File: config.mk
export PLATFORM = asap7
export DESIGN_NAME = rc_add_sub_seq_flat
export DESIGN_NICKNAME = d
export VERILOG_FILES = /design/src/rtl/rc_add_sub_seq_if.sv /design/src/rtl/rc_add_sub_seq.sv /design/src/flat_wrapper.sv
export SDC_FILE = /design/constraint.sdc
export NUM_CORES = 1
export LEC_CHECK = 0
export BUFFER_PORTS_ARGS = -buffer_cell BUFx2_ASAP7_75t_R
export CAP_MARGIN = 20
export CORE_ASPECT_RATIO = 1.75
export CORE_MARGIN = 3
export CORE_UTILIZATION = 53
export CORNER = TC
export DETAILED_ROUTE_END_ITERATION = 10
export GPL_ROUTABILITY_DRIVEN = 0
export MAX_ROUTING_LAYER = M5
export PLACE_DENSITY = 0.78
export RECOVER_POWER = 100
export SYNTH_ARGS = -nofsm -noshare
export SYNTH_HDL_FRONTEND = slang
export SYNTH_SLANG_ARGS = --single-unit
File: constraint.sdc
# times in ps, capacitances in fF
create_clock -name CLK -period 510 [get_ports CLK]
set_input_delay 102 -clock CLK [delete_from_list [all_inputs] [get_ports CLK]]
set_output_delay 102 -clock CLK [all_outputs]
set_load 10 [all_outputs]
File: src/rtl/rc_add_sub_seq_if.sv
// rc_add_sub_seq_if: operand/result bus for rc_add_sub_seq.
// The signed-overflow flag V is present only when RC_ADD_SUB_SEQ_OVF_EN is defined.
interface rc_add_sub_seq_if #(
  parameter int unsigned WIDTH = 32
);
  logic             START;
  logic [WIDTH-1:0] A;
  logic [WIDTH-1:0] B;
  logic             SnA;
  logic [WIDTH-1:0] Y;
  logic             CO;
  logic             BUSY;
  logic             DONE;
`ifdef RC_ADD_SUB_SEQ_OVF_EN
  logic             V;
`endif

  // Requester side: issues operations, observes results.
  modport master (
    output START, A, B, SnA,
`ifdef RC_ADD_SUB_SEQ_OVF_EN
    input  V,
`endif
    input  Y, CO, BUSY, DONE
  );

  // Arithmetic unit side.
  modport slave (
    input  START, A, B, SnA,
`ifdef RC_ADD_SUB_SEQ_OVF_EN
    output V,
`endif
    output Y, CO, BUSY, DONE
  );
endinterface

File: src/rtl/rc_add_sub_seq.sv
// rc_add_sub_seq: sequential adder/subtractor that processes SLICE bits per cycle, LSB first,
// over WIDTH/SLICE RUN cycles. Y/CO are registered and load only on the completion edge.
// Define RC_ADD_SUB_SEQ_OVF_EN to add the registered signed-overflow output V on the bus.
module rc_add_sub_seq #(
  parameter int unsigned WIDTH = 32,
  parameter int unsigned SLICE = 8
) (
  input logic             CLK,
  input logic             RST,
  rc_add_sub_seq_if.slave bus
);
  localparam int unsigned N    = WIDTH / SLICE;
  localparam int unsigned CntW = (N > 1) ? $clog2(N) : 1;
  localparam logic [CntW-1:0]  LastCnt = CntW'(N - 1);
  localparam logic [WIDTH-1:0] SegMask = WIDTH'({SLICE{1'b1}});

  typedef enum logic [1:0] {StIdle, StRun, StFin} state_e;

  state_e           r_state;
  state_e           w_state_next;
  logic             w_capture;
  logic             w_busy;
  logic             w_done;
  logic             w_last;

  logic [WIDTH-1:0] r_a;
  logic [WIDTH-1:0] r_b;
  logic             r_sna;
  logic [CntW-1:0]  r_cnt;
  logic             r_carry;
  logic [WIDTH-1:0] r_sum;
  logic [WIDTH-1:0] r_y;
  logic             r_co;

  logic [31:0]      w_off;
  logic [SLICE-1:0] w_a_seg;
  logic [SLICE-1:0] w_b_x;
  logic [SLICE:0]   w_seg_ext;
  logic [WIDTH-1:0] w_full;

  assign w_last = (r_cnt == LastCnt);

  // State register.
  always_ff @(posedge CLK or posedge RST) begin
    if (RST) begin
      r_state <= StIdle;
    end else begin
      r_state <= w_state_next;
    end
  end

  // Next-state decode plus BUSY/DONE; START is only honoured outside RUN.
  always_comb begin
    w_state_next = r_state;
    w_capture    = 1'b0;
    w_busy       = 1'b0;
    w_done       = 1'b0;
    unique case (r_state)
      StIdle: begin
        if (bus.START) begin
          w_capture    = 1'b1;
          w_state_next = StRun;
        end
      end
      StRun: begin
        w_busy = 1'b1;
        if (w_last) begin
          w_state_next = StFin;
        end
      end
      StFin: begin
        w_done = 1'b1;
        if (bus.START) begin
          w_capture    = 1'b1;
          w_state_next = StRun;
        end else begin
          w_state_next = StIdle;
        end
      end
      default: w_state_next = StIdle;
    endcase
  end

  // One slice of the ripple add; B is inverted and carry seeded with SnA for subtraction.
  always_comb begin
    w_off     = 32'(r_cnt) * SLICE;
    w_a_seg   = SLICE'(r_a >> w_off);
    w_b_x     = SLICE'(r_b >> w_off) ^ {SLICE{r_sna}};
    w_seg_ext = {1'b0, w_a_seg} + {1'b0, w_b_x} + {{SLICE{1'b0}}, r_carry};
    // Partial sum with the current segment merged in, so the last edge can load Y directly.
    w_full    = (r_sum & ~(SegMask << w_off)) | (WIDTH'(w_seg_ext[SLICE-1:0]) << w_off);
  end

  // Operand capture, slice iteration and result registers.
  always_ff @(posedge CLK or posedge RST) begin
    if (RST) begin
      r_a     <= '0;
      r_b     <= '0;
      r_sna   <= 1'b0;
      r_cnt   <= '0;
      r_carry <= 1'b0;
      r_sum   <= '0;
      r_y     <= '0;
      r_co    <= 1'b0;
    end else if (w_capture) begin
      r_a     <= bus.A;
      r_b     <= bus.B;
      r_sna   <= bus.SnA;
      r_cnt   <= '0;
      r_carry <= bus.SnA;
      r_sum   <= '0;
    end else if (r_state == StRun) begin
      r_sum   <= w_full;
      r_carry <= w_seg_ext[SLICE];
      r_cnt   <= w_last ? '0 : r_cnt + 1'b1;
      if (w_last) begin
        r_y  <= w_full;
        r_co <= w_seg_ext[SLICE];
      end
    end
  end

`ifdef RC_ADD_SUB_SEQ_OVF_EN
  logic r_v;
  logic w_msb_cin;

  // Carry into the MSB recovered from its sum bit: s = a ^ b ^ cin.
  assign w_msb_cin = w_a_seg[SLICE-1] ^ w_b_x[SLICE-1] ^ w_seg_ext[SLICE-1];

  // Signed overflow flag, loaded alongside Y.
  always_ff @(posedge CLK or posedge RST) begin
    if (RST) begin
      r_v <= 1'b0;
    end else if (!w_capture && (r_state == StRun) && w_last) begin
      r_v <= w_msb_cin ^ w_seg_ext[SLICE];
    end
  end

  assign bus.V = r_v;
`endif

  assign bus.Y    = r_y;
  assign bus.CO   = r_co;
  assign bus.BUSY = w_busy;
  assign bus.DONE = w_done;
endmodule
File: src/flat_wrapper.sv
// flat-port wrapper written by rule: the top's interface ports become plain ports
module rc_add_sub_seq_flat 
#(
  parameter int unsigned WIDTH = 32,
  parameter int unsigned SLICE = 8
)
  (CLK, RST, bus_START, bus_A, bus_B, bus_SnA, bus_Y, bus_CO, bus_BUSY, bus_DONE);
  rc_add_sub_seq_if #(.WIDTH(WIDTH)) bus_i ();
  input logic CLK;
  input logic RST;
  input wire logic [$bits(bus_i.START)-1:0] bus_START;
  input wire logic [$bits(bus_i.A)-1:0] bus_A;
  input wire logic [$bits(bus_i.B)-1:0] bus_B;
  input wire logic [$bits(bus_i.SnA)-1:0] bus_SnA;
  output wire logic [$bits(bus_i.Y)-1:0] bus_Y;
  output wire logic [$bits(bus_i.CO)-1:0] bus_CO;
  output wire logic [$bits(bus_i.BUSY)-1:0] bus_BUSY;
  output wire logic [$bits(bus_i.DONE)-1:0] bus_DONE;
  assign bus_i.START = bus_START;
  assign bus_i.A = bus_A;
  assign bus_i.B = bus_B;
  assign bus_i.SnA = bus_SnA;
  assign bus_Y = bus_i.Y;
  assign bus_CO = bus_i.CO;
  assign bus_BUSY = bus_i.BUSY;
  assign bus_DONE = bus_i.DONE;
  rc_add_sub_seq #(.WIDTH(WIDTH), .SLICE(SLICE)) u_core (.CLK(CLK), .RST(RST), .bus(bus_i));
endmodule
Word-level counts from Yosys, hierarchy flattened. Cells that the tools add are included.

Logic and storage cells: 46. Input port bits: 68. Register bits: 135.

Mux-type cells: 15. Shifts and indexed selects: 4. Equal/unequal tests: 5. Bitwise operators: 5. Reductions and logical operators: 5. $add $sub $neg: 3.

Operator list (number): $mux 32 (2); $shr 32x5->8 (2); $and 32x32->32 (1); $not 32->32 (1); $or 32x32->32 (1); $shl 8x5->32 (1); $shl 8x5->32 const A (1); $mux 2 (5); $add 8x8->9 (1); $add 9x1->9 (1); $xor 8x8->8 (1); $mux 1 (7); $pmux 2 s3 (1); $eq 2x2->1 const B (2); $reduce_and 3->1 (1); $add 2x1->2 const B (1); $eq 2x1->1 const B (1); $logic_not 2->1 (1); $ne 2x1->1 const B (1); $ne 2x2->1 const B (1); $reduce_and 2->1 (1); $reduce_bool 2->1 (1); $reduce_or 2->1 (1); $not 1->1 (1).

Depth between registers and ports, before layout. Gate-level depths: netlist of run 1.

Depth after elaboration: 8. Gate-level depth with buffers: 13.

Least setup slack after synthesis of run 1. No wires, ideal clock.

Path kind: register to register. Start point: register u_core.r_cnt[0]. End point: register u_core.r_y[26], in the netlist u_core.bus.Y[26]. Cell stages (with the launch flop): 14. Slack: 0.4 ps. Data required time: 490.0 ps. Period minus slack after synthesis: 509.6 ps. Data arrival time: 489.6 ps. Library setup time: 20.0 ps. Cells stage by stage: DFFASRHQNx1 > BUFx2 > BUFx2 > NAND2x1 > OA211x2 > AO21x1 > XNOR2x2 > FAx1 > FAx1 > XNOR2x2 > XNOR2x2 > XNOR2x2 > NAND2x1 > OA21x2.

Cells in the longest elaborated chain, start to end: 6. Elaborated cells between the ends (all ways): 12.

Ends and longest elaborated chain: from (decl) (line rc_add_sub_seq.sv:29) `logic [CntW-1:0] r_cnt;`; from (signal assigned) (line rc_add_sub_seq.sv:115) `r_cnt <= w_last ? '0 : r_cnt + 1'b1;`; $shr 32x5->8 (line rc_add_sub_seq.sv:88) `w_b_x = SLICE'(r_b >> w_off) ^ {SLICE{r_sna}};`; $xor 8x8->8 (line rc_add_sub_seq.sv:88); $add 8x8->9 (line rc_add_sub_seq.sv:89) `w_seg_ext = {1'b0, w_a_seg} + {1'b0, w_b_x} + {{SLICE{1'b0}}, r_carry};`; $add 9x1->9 (line rc_add_sub_seq.sv:89); $shl 8x5->32 (line rc_add_sub_seq.sv:91) `w_full = (r_sum & ~(SegMask << w_off)) | (WIDTH'(w_seg_ext[SLICE-1:0]) << w_off);`; $or 32x32->32 (line rc_add_sub_seq.sv:91); to (signal assigned) (line rc_add_sub_seq.sv:117) `r_y <= w_full;`; to (decl) (line rc_add_sub_seq.sv:32) `logic [WIDTH-1:0] r_y;`.

Parallel ways exist; a longest one is shown, timed or not. A chain may end at the register's enable or synchronous reset.

Worst setup path in the final report of run 1.
Start point: register u_core.r_cnt[0]. End point: register u_core.r_y[28], in the netlist u_core.bus.Y[28].

Same word-level chain as after synthesis.

==> results.toml, run 1 <==
[critical_path]
crit_path_cell_trace = "BUFx3 -> AND2x2 -> AO21x1 -> OA21x2 -> FAx1 -> FAx1 -> OAI21x1 -> AO221x1 -> XNOR2x2 -> NAND2x1 -> OA21x2"
crit_path_end_kind = "flip-flop"
worst-path-buf-inv = 1
crit_fanout = 14
crit_type = "reg2reg"
cpLargestDelayFamily = "compound AO/OA/AOI/OAI gates"
crit_required_ps = 574
crit_slowest_cell = "DFFASRHQNx1"
critical-path-max-stage-delay_ps = 92
worstPathArrival_ps = 544
cp-start-kind = "flip-flop"
reg2reg_depth = 11
cp.depth = 11

[yosys]
synth.avg_cell_area_um2 = 0.1559
ys_async_sr_fraction = 1.000
yosysWarnings = 1
synth_top_flop_cell = "DFFASRHQNx1"
synth_cells = 675
netlist_area_um2 = 105.2
yosysSeqAreaShare = 0.4575
ys_seq_elements = 127
ys_types = 39

[final_layout]
regArea_um2 = 48.14
final_cell_mix = "127 x DFFASRHQNx1, 127 x TIEHIx1, 113 x BUFx2"
layout-drive-gt1-share = 0.3951
fin_util = 0.6420
diodes = 0
area_growth_pct = 18.57
final_cells = 1042
multiInputGateArea_um2 = 50.83
nFillCells = 1007
nNetsFinal = 963

[route]
drc = 0
avgViaCountPerCell = 6.476
routedWlPerCell_um = 2.057
vias = 6748
antenna_left = 0
dr.pass1.iters = 4
drt_iter0_markers = 217
wirelength_mm = 2.143

[min_path]
hp-class = "in2reg"
worstHoldPathCells = 2

[floorplanning]
die_h_um = 24.64
ios = 103
design.die.area_um2 = 410.3
num_rows = 68
core-area_um2 = 194.3
initial_utilization = 0.5415
die_w_um = 16.65

[sta]
fmax_ghz = 2.083
setup_viol = 0
skew_ps = 5.309
hold_slack_ps = 40.24
maxSlewViolCount = 0
tightestPinTransition_ps = 299.5
min_period_ps = 480.0
fin_crit_sh = 0.9412
hold_viol = 0
fin_tns_setup_ps = 0
grt_setup_unrepaired = "no"
slew_headroom = 0.06417

[place]
hpwl_mm = 1.722
io_buffer_count = 102
dpl.cell_count = 1010

[cts]
path_clk_slew_ps = 16
cts.sinks = 127
clock-root-buffer = "BUFx4"
holdBufCountCts = 0
cts_tree = "built"
cts_resized = 0
htreeDepth = 4
clock_latency_ps = 84
postCtsSetupBuffers = 0
cts_buffers = 17
clock_path_buffers = 2

[grt]
grt_pass1_vias = 6358
grt_pass1_wl_mm = 3.376
grt_overflow = 0
grt_util_all_layers = 0.08221
grt_max_degree = 65

[outcome]
status = "finished, final reports clean"

[flow_run]
cap_viol_max_count = 0
==> worst reg2reg max path: stages (launching register included) <==
cell         delay [ps]
DFFASRHQNx1          92
BUFx3                48
AND2x2               28
AO21x1               21
OA21x2               26
FAx1                 33
FAx1                 56
OAI21x1              25
AO221x1              42
XNOR2x2              49
NAND2x1              15
OA21x2               26
==> metrics by stage <==
step	setup slack (ps)	area [µm²]
2_1_floorplan	0.3952	110.7
3_3_place_gp	40.72	120.3
3_5_place_dp	34.22	120.3
4_1_cts	30.69	125.1
5_1_grt	17.47	124.8
6_report	29.98	124.8
==> worst paths after layout <==
kind                                      start          endpoint  slack, ps
max in group asynchronous                   RST   u_core.bus.Y[6]        234
worst max register to register  u_core.r_cnt[0]  u_core.bus.Y[28]         30
worst min-delay path                   bus_A[9]     u_core.r_a[9]         40
min in group asynchronous                   RST    u_core.r_a[31]         61
worst max-delay path            u_core.r_cnt[0]  u_core.bus.Y[28]         30
worst min register to register  u_core.r_sum[2]   u_core.r_sum[2]         59
==> cell type report <==
cell class	count	area share
clock buffer	20	0.03062
clock inverter	12	0.008297
inverter	58	0.02068
multi-input combinational	443	0.4074
sequential	127	0.3859
tap	136	0.03179
tie	127	0.04452
timing repair buffer	119	0.07082
==> cell usage after synthesis, types with 4 or more instances <==
cell type,count,area (µm²)
AND2x2,42,3.674
AND3x1,4,0.3499
AND4x1,4,0.4082
AO211x2,28,6.532
AO21x1,28,2.449
AO221x1,8,1.166
AO22x1,5,0.6561
AO32x1,6,0.6998
AOI211x1,15,2.624
AOI21x1,6,0.6998
AOI22x1,4,0.5832
BUFx2,39,2.843
DFFASRHQNx1,127,48.14
INVx1,56,2.449
NAND2x1,91,7.961
NOR2x1,21,1.837
OA211x2,13,1.516
OA21x2,80,8.165
OAI21x1,9,1.050
OAI22x1,20,2.916
OR2x2,18,1.575
OR3x1,6,0.5249
OR5x1,5,0.5832
XNOR2x2,13,2.085
==> state kept, by name, indices dropped and copies added, names as in the netlist <==
name / count
u_core.r_sna: 1
u_core.r_sum: 24
u_core.r_a: 32
u_core.bus.Y: 32
u_core.r_carry: 1
u_core.r_cnt: 2
u_core.r_b: 32
u_core.bus.CO: 1
u_core.r_state: 2
==> kinds of logic after synthesis <==
kind of cell / share of synthesized area
flip-flops: 0.4575
adder cells (fa/ha/maj): 0.007621
AO/OA/AOI/OAI: 0.2825
buffers and inverters: 0.05903
other: 0.0004157
XOR/XNOR: 0.02439
AND/OR/NAND/NOR: 0.1685
==> per-layer routing <==
| metal | routed length (µm) | GRT usage | part of all wire | vias up |
|---|---|---|---|---|
| M2 | 712 | 0.1157 | 0.33 | 3755 |
| M4 | 221 | 0.03221 | 0.10 | 64 |
| M6 | 0 | - | 0 | 0 |
| M1 | - | - | - | 2620 |
| M7 | 0 | - | 0 | - |
| M3 | 1094 | 0.1321 | 0.51 | 309 |
| M5 | 114 | 0.02806 | 0.053 | 0 |
Power of run 1 is not shown: default switching activity piles up to over one toggle a cycle in this logic, so the estimate is an artifact.
==> inputs of run 2 (changes only) <==
--- a/config.mk
+++ b/config.mk
@@ -5,6 +5,7 @@
 export SDC_FILE = /design/constraint.sdc
 export NUM_CORES = 1
 export LEC_CHECK = 0
+export ABC_AREA = 1
 export BUFFER_PORTS_ARGS = -buffer_cell BUFx2_ASAP7_75t_R
 export CAP_MARGIN = 20
 export CORE_ASPECT_RATIO = 1.75
==> constraint.sdc (replaced) <==
# times in ps, capacitances in fF
create_clock -name CLK -period 410 [get_ports CLK]
set_input_delay 82 -clock CLK [delete_from_list [all_inputs] [get_ports CLK]]
set_output_delay 82 -clock CLK [all_outputs]
set_load 10 [all_outputs]
==> results.toml, run 2 <==
[outcome]
status = "complete, but fails checks"
violations = "capacitance limit, slew limit, setup timing"

[sta]
skew_ps = 6.190
slew_headroom = -0.7090
hold_slack_ps = 17.04
hold_viol = 0
grt_setup_unrepaired = "yes"
fin_tns_setup_ps = -1528
setup_viol = 51
maxSlewViolCount = 66
fin_ws_ps = -52.34
min_period_ps = 462.3
tightestPinTransition_ps = 546.9
fin_crit_sh = 1.128
fmax_ghz = 2.163

[final_layout]
fin_area_um2 = 135.1
nFillCells = 1149
regArea_um2 = 48.14
nNetsFinal = 1143
diodes = 0
layout-drive-gt1-share = 0.2394
final_cell_mix = "127 x DFFASRHQNx1, 127 x TIEHIx1, 118 x INVx1"
multiInputGateArea_um2 = 51.29
area_growth_pct = 23.53
final_cells = 1224

[route]
wirelength_mm = 2.427
drc = 0
route.m3.wl_mm = 1.279
antenna_left = 0
dr.pass1.iters = 3
routedWlPerCell_um = 1.983
drt_iter0_markers = 213
vias = 7641
m2Wirelength_um = 768
avgViaCountPerCell = 6.243
dr_wl_m4_um = 245

[grt]
grt_max_degree = 66
grt_pass1_vias = 7173
grt_pass1_wl_mm = 3.793
grt_util_all_layers = 0.09106
grt_overflow = 0

[place]
dpl_cell_area_um2 = 129.8
hpwl_mm = 1.947
dpl.cell_count = 1191
io_buffer_count = 102

[yosys]
synth_top_flop_cell = "DFFASRHQNx1"
synth_cells = 794
netlist_area_um2 = 109.4
post_synth_main_area_contributors = "DFFASRHQNx1 44%, NOR2x1 9.0%, AO21x1 8.0%, AOI21x1 5.2%, OAI21x1 5.2%"
synth.avg_cell_area_um2 = 0.1377
synthTopCellsByCount = "127 x DFFASRHQNx1, 120 x INVx1, 113 x NOR2x1"
synth_top_area_frac = 0.4402
yosysTopAreaCell = "DFFASRHQNx1"
yosysSeqAreaShare = 0.4402
ys_seq_elements = 127
yosysMostFrequentCell = "DFFASRHQNx1"
ys_types = 33
ys_async_sr_fraction = 1.000
yosysWarnings = 1

[cts]
clock_latency_ps = 86
cts_tree = "built"
holdBufCountCts = 0
cts.sinks = 127
clock-root-buffer = "BUFx4"
cts_buffers = 17
path_clk_slew_ps = 16
htreeDepth = 4
clock_path_buffers = 2

[critical_path]
cpLargestDelayFamily = "compound AO/OA/AOI/OAI gates"
crit_required_ps = 467
crit_path_cell_trace = "BUFx6f -> INVx11 -> NOR2x2 -> AO22x1 -> AO221x1 -> XOR2x2 -> FAx1 -> FAx1 -> INVx1 -> NAND3x2 -> NOR2x2 -> NOR2x1 -> XOR2x2 -> AO21x1 -> OAI21x1"
crit_type = "reg2reg"
reg2reg_depth = 15
worstPathArrival_ps = 520
cp-start-kind = "flip-flop"
crit_slowest_cell = "DFFASRHQNx1"
worst-path-buf-inv = 3
r2r-start = "u_core.r_cnt[0]"
crit_fanout = 4
crit_path_end_kind = "flip-flop"
critical-path-max-stage-delay_ps = 65
r2r-end = "u_core.r_sum[20]"
reg2reg_slack_ps = -52

[floorplanning]
die_h_um = 25.00
ios = 103
initial_utilization = 0.5436
num_rows = 69
design.die.area_um2 = 421.5
die_w_um = 16.86
core-area_um2 = 201.2

[min_path]
hold_end = "u_core.r_b[10]"
hp-class = "in2reg"
hp-start = "bus_B[10]"
worstHoldPathCells = 2

[flow_run]
cap_viol_max_count = 1
run 2: cell count changes in the layout (fill, tap and decap cells not counted), moves of 31 or more:
cell     delta
AO21x1     +72
NAND2x1    -60
AND3x1     +43
AND2x2     -31
OA21x2     -79
OAI21x1    +40
BUFx3      +57
NOR2x1     +91
AOI21x1    +43
INVx1      +62
run 2: how the worst max path moves through the flow:
stage                       end  cells after the start       startpoint
2_1_floorplan  u_core.r_sum[12]                     16  u_core.r_cnt[0]
3_3_place_gp    u_core.bus.Y[4]                     15  u_core.r_cnt[0]
3_5_place_dp   u_core.bus.Y[20]                     15  u_core.r_cnt[0]
4_1_cts        u_core.r_sum[12]                     15  u_core.r_cnt[0]
5_1_grt        u_core.r_sum[12]                     15  u_core.r_cnt[0]
6_report       u_core.r_sum[20]                     15  u_core.r_cnt[0]
run 2: cells by family after synthesis:
kind of cell / Yosys count / share of synthesized area
compound gates: 242 / 0.2397
buf+inv: 174 / 0.09199
flops: 127 / 0.4402
other cells: 1 / 0.0003999
xor+xnor: 6 / 0.008932
simple gates: 242 / 0.2150
fa+ha+maj: 2 / 0.003733
run 2: metal layers:
metal / vias up / track usage / share of wire
M2: 4176 / 0.1283 / 0.32
M6: 0 / - / 0
M1: 3006 / - / -
M4: 73 / 0.02958 / 0.10
M7: - / - / 0
M3: 386 / 0.1526 / 0.53
M5: 0 / 0.02887 / 0.055
run 2: cell type report:
type,count,area share
multi-input combinational,492,0.3797
sequential,127,0.3564
timing repair buffer,180,0.1098
inverter,128,0.04349
tie,127,0.04112
tap,138,0.02979
clock buffer,20,0.02903
clock inverter,12,0.01079
run 2: timing repair:
action / CTS / global route
endpoints found under the setup margin: 51 / 51
pin swaps: 15 / 4
resized for setup: 2 / 1
setup buffers: 1 / 1
run 2: per-stage QoR:
| step | worst slack, ps | util |
|---|---|---|
| floorplan | -79.44 | - |
| global placement | -39.81 | 0.6453 |
| detailed placement | -48.61 | 0.6453 |
| CTS | -48.89 | 0.6726 |
| global route | -65.06 | 0.6714 |
| finish | -52.34 | 0.6714 |
run 2: worst reg2reg max path, stage by stage, from the launching register on:
cell,delay [ps]
DFFASRHQNx1,65
BUFx6f,29
INVx11,9
NOR2x2,9
AO22x1,29
AO221x1,34
XOR2x2,36
FAx1,29
FAx1,38
INVx1,26
NAND3x2,22
NOR2x2,18
NOR2x1,14
XOR2x2,33
AO21x1,30
OAI21x1,14
Power of run 2 is left out for the same reason.
==> inputs of run 3 (changes only) <==
--- a/config.mk
+++ b/config.mk
@@ -10,12 +10,13 @@
 export CAP_MARGIN = 20
 export CORE_ASPECT_RATIO = 1.75
 export CORE_MARGIN = 3
-export CORE_UTILIZATION = 53
+export CORE_UTILIZATION = 55
 export CORNER = TC
+export CTS_BUF_LIST = BUFx8_ASAP7_75t_R
 export DETAILED_ROUTE_END_ITERATION = 10
 export GPL_ROUTABILITY_DRIVEN = 0
 export MAX_ROUTING_LAYER = M5
-export PLACE_DENSITY = 0.78
+export PLACE_DENSITY = 0.81
 export RECOVER_POWER = 100
 export SYNTH_ARGS = -nofsm -noshare
 export SYNTH_HDL_FRONTEND = slang
==> results.toml, run 3 (synthesis gave the netlist of run 2 again) <==
[grt]
grt_util_all_layers = 0.09407
grt_pass1_wl_mm = 3.865
grt_max_degree = 66
grt_pass1_vias = 7293
grt_overflow = 0

[place]
hpwl_mm = 1.990
io_buffer_count = 102
pre_cts_ws_ps = -39.46

[floorplanning]
die_w_um = 16.66
die_h_um = 24.65
num_rows = 68
initial_utilization = 0.5628
design.die.area_um2 = 410.7
ios = 103
core-area_um2 = 194.3

[cts]
clock_path_buffers = 2
path_clk_slew_ps = 18
cts_tree = "built"
htreeDepth = 4
clock-root-buffer = "BUFx8"
cts_buffers = 17
holdBufCountCts = 0
clock_latency_ps = 63
cts.sinks = 127

[sta]
fin_crit_sh = 1.107
setup_viol = 73
fin_ws_ps = -44.04
hold_viol = 0
min_period_ps = 454.0
slew_headroom = -0.7638
tightestPinTransition_ps = 564.4
fin_tns_setup_ps = -1361
grt_setup_unrepaired = "yes"
maxSlewViolCount = 66
skew_ps = 4.737
hold_slack_ps = 37.65
fmax_ghz = 2.202

[min_path]
hp-class = "in2reg"

[route]
wirelength_mm = 2.454
vias = 7761
drc = 0
dr_wl_m4_um = 228
m2Wirelength_um = 762
top_layer_used = "M5"
route.m3.wl_mm = 1.320
routedWlPerCell_um = 1.997
antenna_left = 0
dr.pass1.iters = 4
drt_iter0_markers = 142
avgViaCountPerCell = 6.315

[flow_run]
cap_viol_max_count = 1

[critical_path]
critical-path-max-stage-delay_ps = 62
cp-start-kind = "flip-flop"
cpLargestDelayFamily = "compound AO/OA/AOI/OAI gates"
crit_type = "reg2reg"
crit_required_ps = 447
reg2reg_slack_ps = -44
worst-path-buf-inv = 3
crit_fanout = 4
crit_path_cell_trace = "BUFx6f -> INVx11 -> NOR2x2 -> AO22x2 -> AO221x1 -> XOR2x2 -> FAx1 -> FAx1 -> INVx1 -> NAND3x2 -> NOR2x2 -> NOR2x1 -> XOR2x2 -> AO21x1 -> OAI21x1"
worstPathArrival_ps = 491
crit_slowest_cell = "DFFASRHQNx1"
crit_path_end_kind = "flip-flop"

[outcome]
status = "complete, but fails checks"
violations = "capacitance limit, slew limit, setup timing"

[final_layout]
diodes = 0
area_growth_pct = 23.02
final_cell_mix = "127 x DFFASRHQNx1, 127 x TIEHIx1, 120 x INVx1"
nFillCells = 1057
fin_util = 0.6924
layout-drive-gt1-share = 0.2443
nNetsFinal = 1150
## run 3: final timing paths
path / startpoint / end / cells after the start
setup / recovery: u_core.r_cnt[0] / u_core.r_sum[20] / 15
hold / removal: bus_B[11] / u_core.r_b[11] / 2
setup reg to reg: u_core.r_cnt[0] / u_core.r_sum[20] / 15
hold reg to reg: u_core.bus.Y[26] / u_core.bus.Y[26] / 1
max in group asynchronous: RST / u_core.r_sum[13] / 3
min in group asynchronous: RST / u_core.bus.Y[7] / 2
## run 3: through the flow
stage / instance area (µm²) / cells
4_1_cts: 134.5 / 1228
3_3_place_gp: 130.2 / 1196
5_1_grt: 134.5 / 1229
3_5_place_dp: 130.2 / 1196
6_report: 134.5 / 1229
2_1_floorplan: 115.1 / 920
## run 3: final cells by class
type / count / area, µm² / share of cell area
clock inverters: 14 / 1.137 / 0.008453
clock buffers: 18 / 3.149 / 0.02341
multi-input cells: 492 / 51.37 / 0.3818
inverters: 128 / 5.861 / 0.04356
tie cells: 127 / 5.555 / 0.04129
well taps: 136 / 3.966 / 0.02948
repair buffers: 187 / 15.37 / 0.1142
flip-flops and latches: 127 / 48.14 / 0.3578
## run 3: routing by layer
layer	GRT usage	vias to the layer above
M7	-	-
M6	-	0
M5	0.03335	0
M4	0.02508	81
M3	0.1570	387
M2	0.1351	4274
M1	-	3019
## run 3: repair_timing
action,4_1_cts,5_1_grt
setup buffers,0,1
setup endpoints to repair,48,51
gates resized for setup,2,4
pin swaps,13,3
Power of run 3 is left out for the same reason.
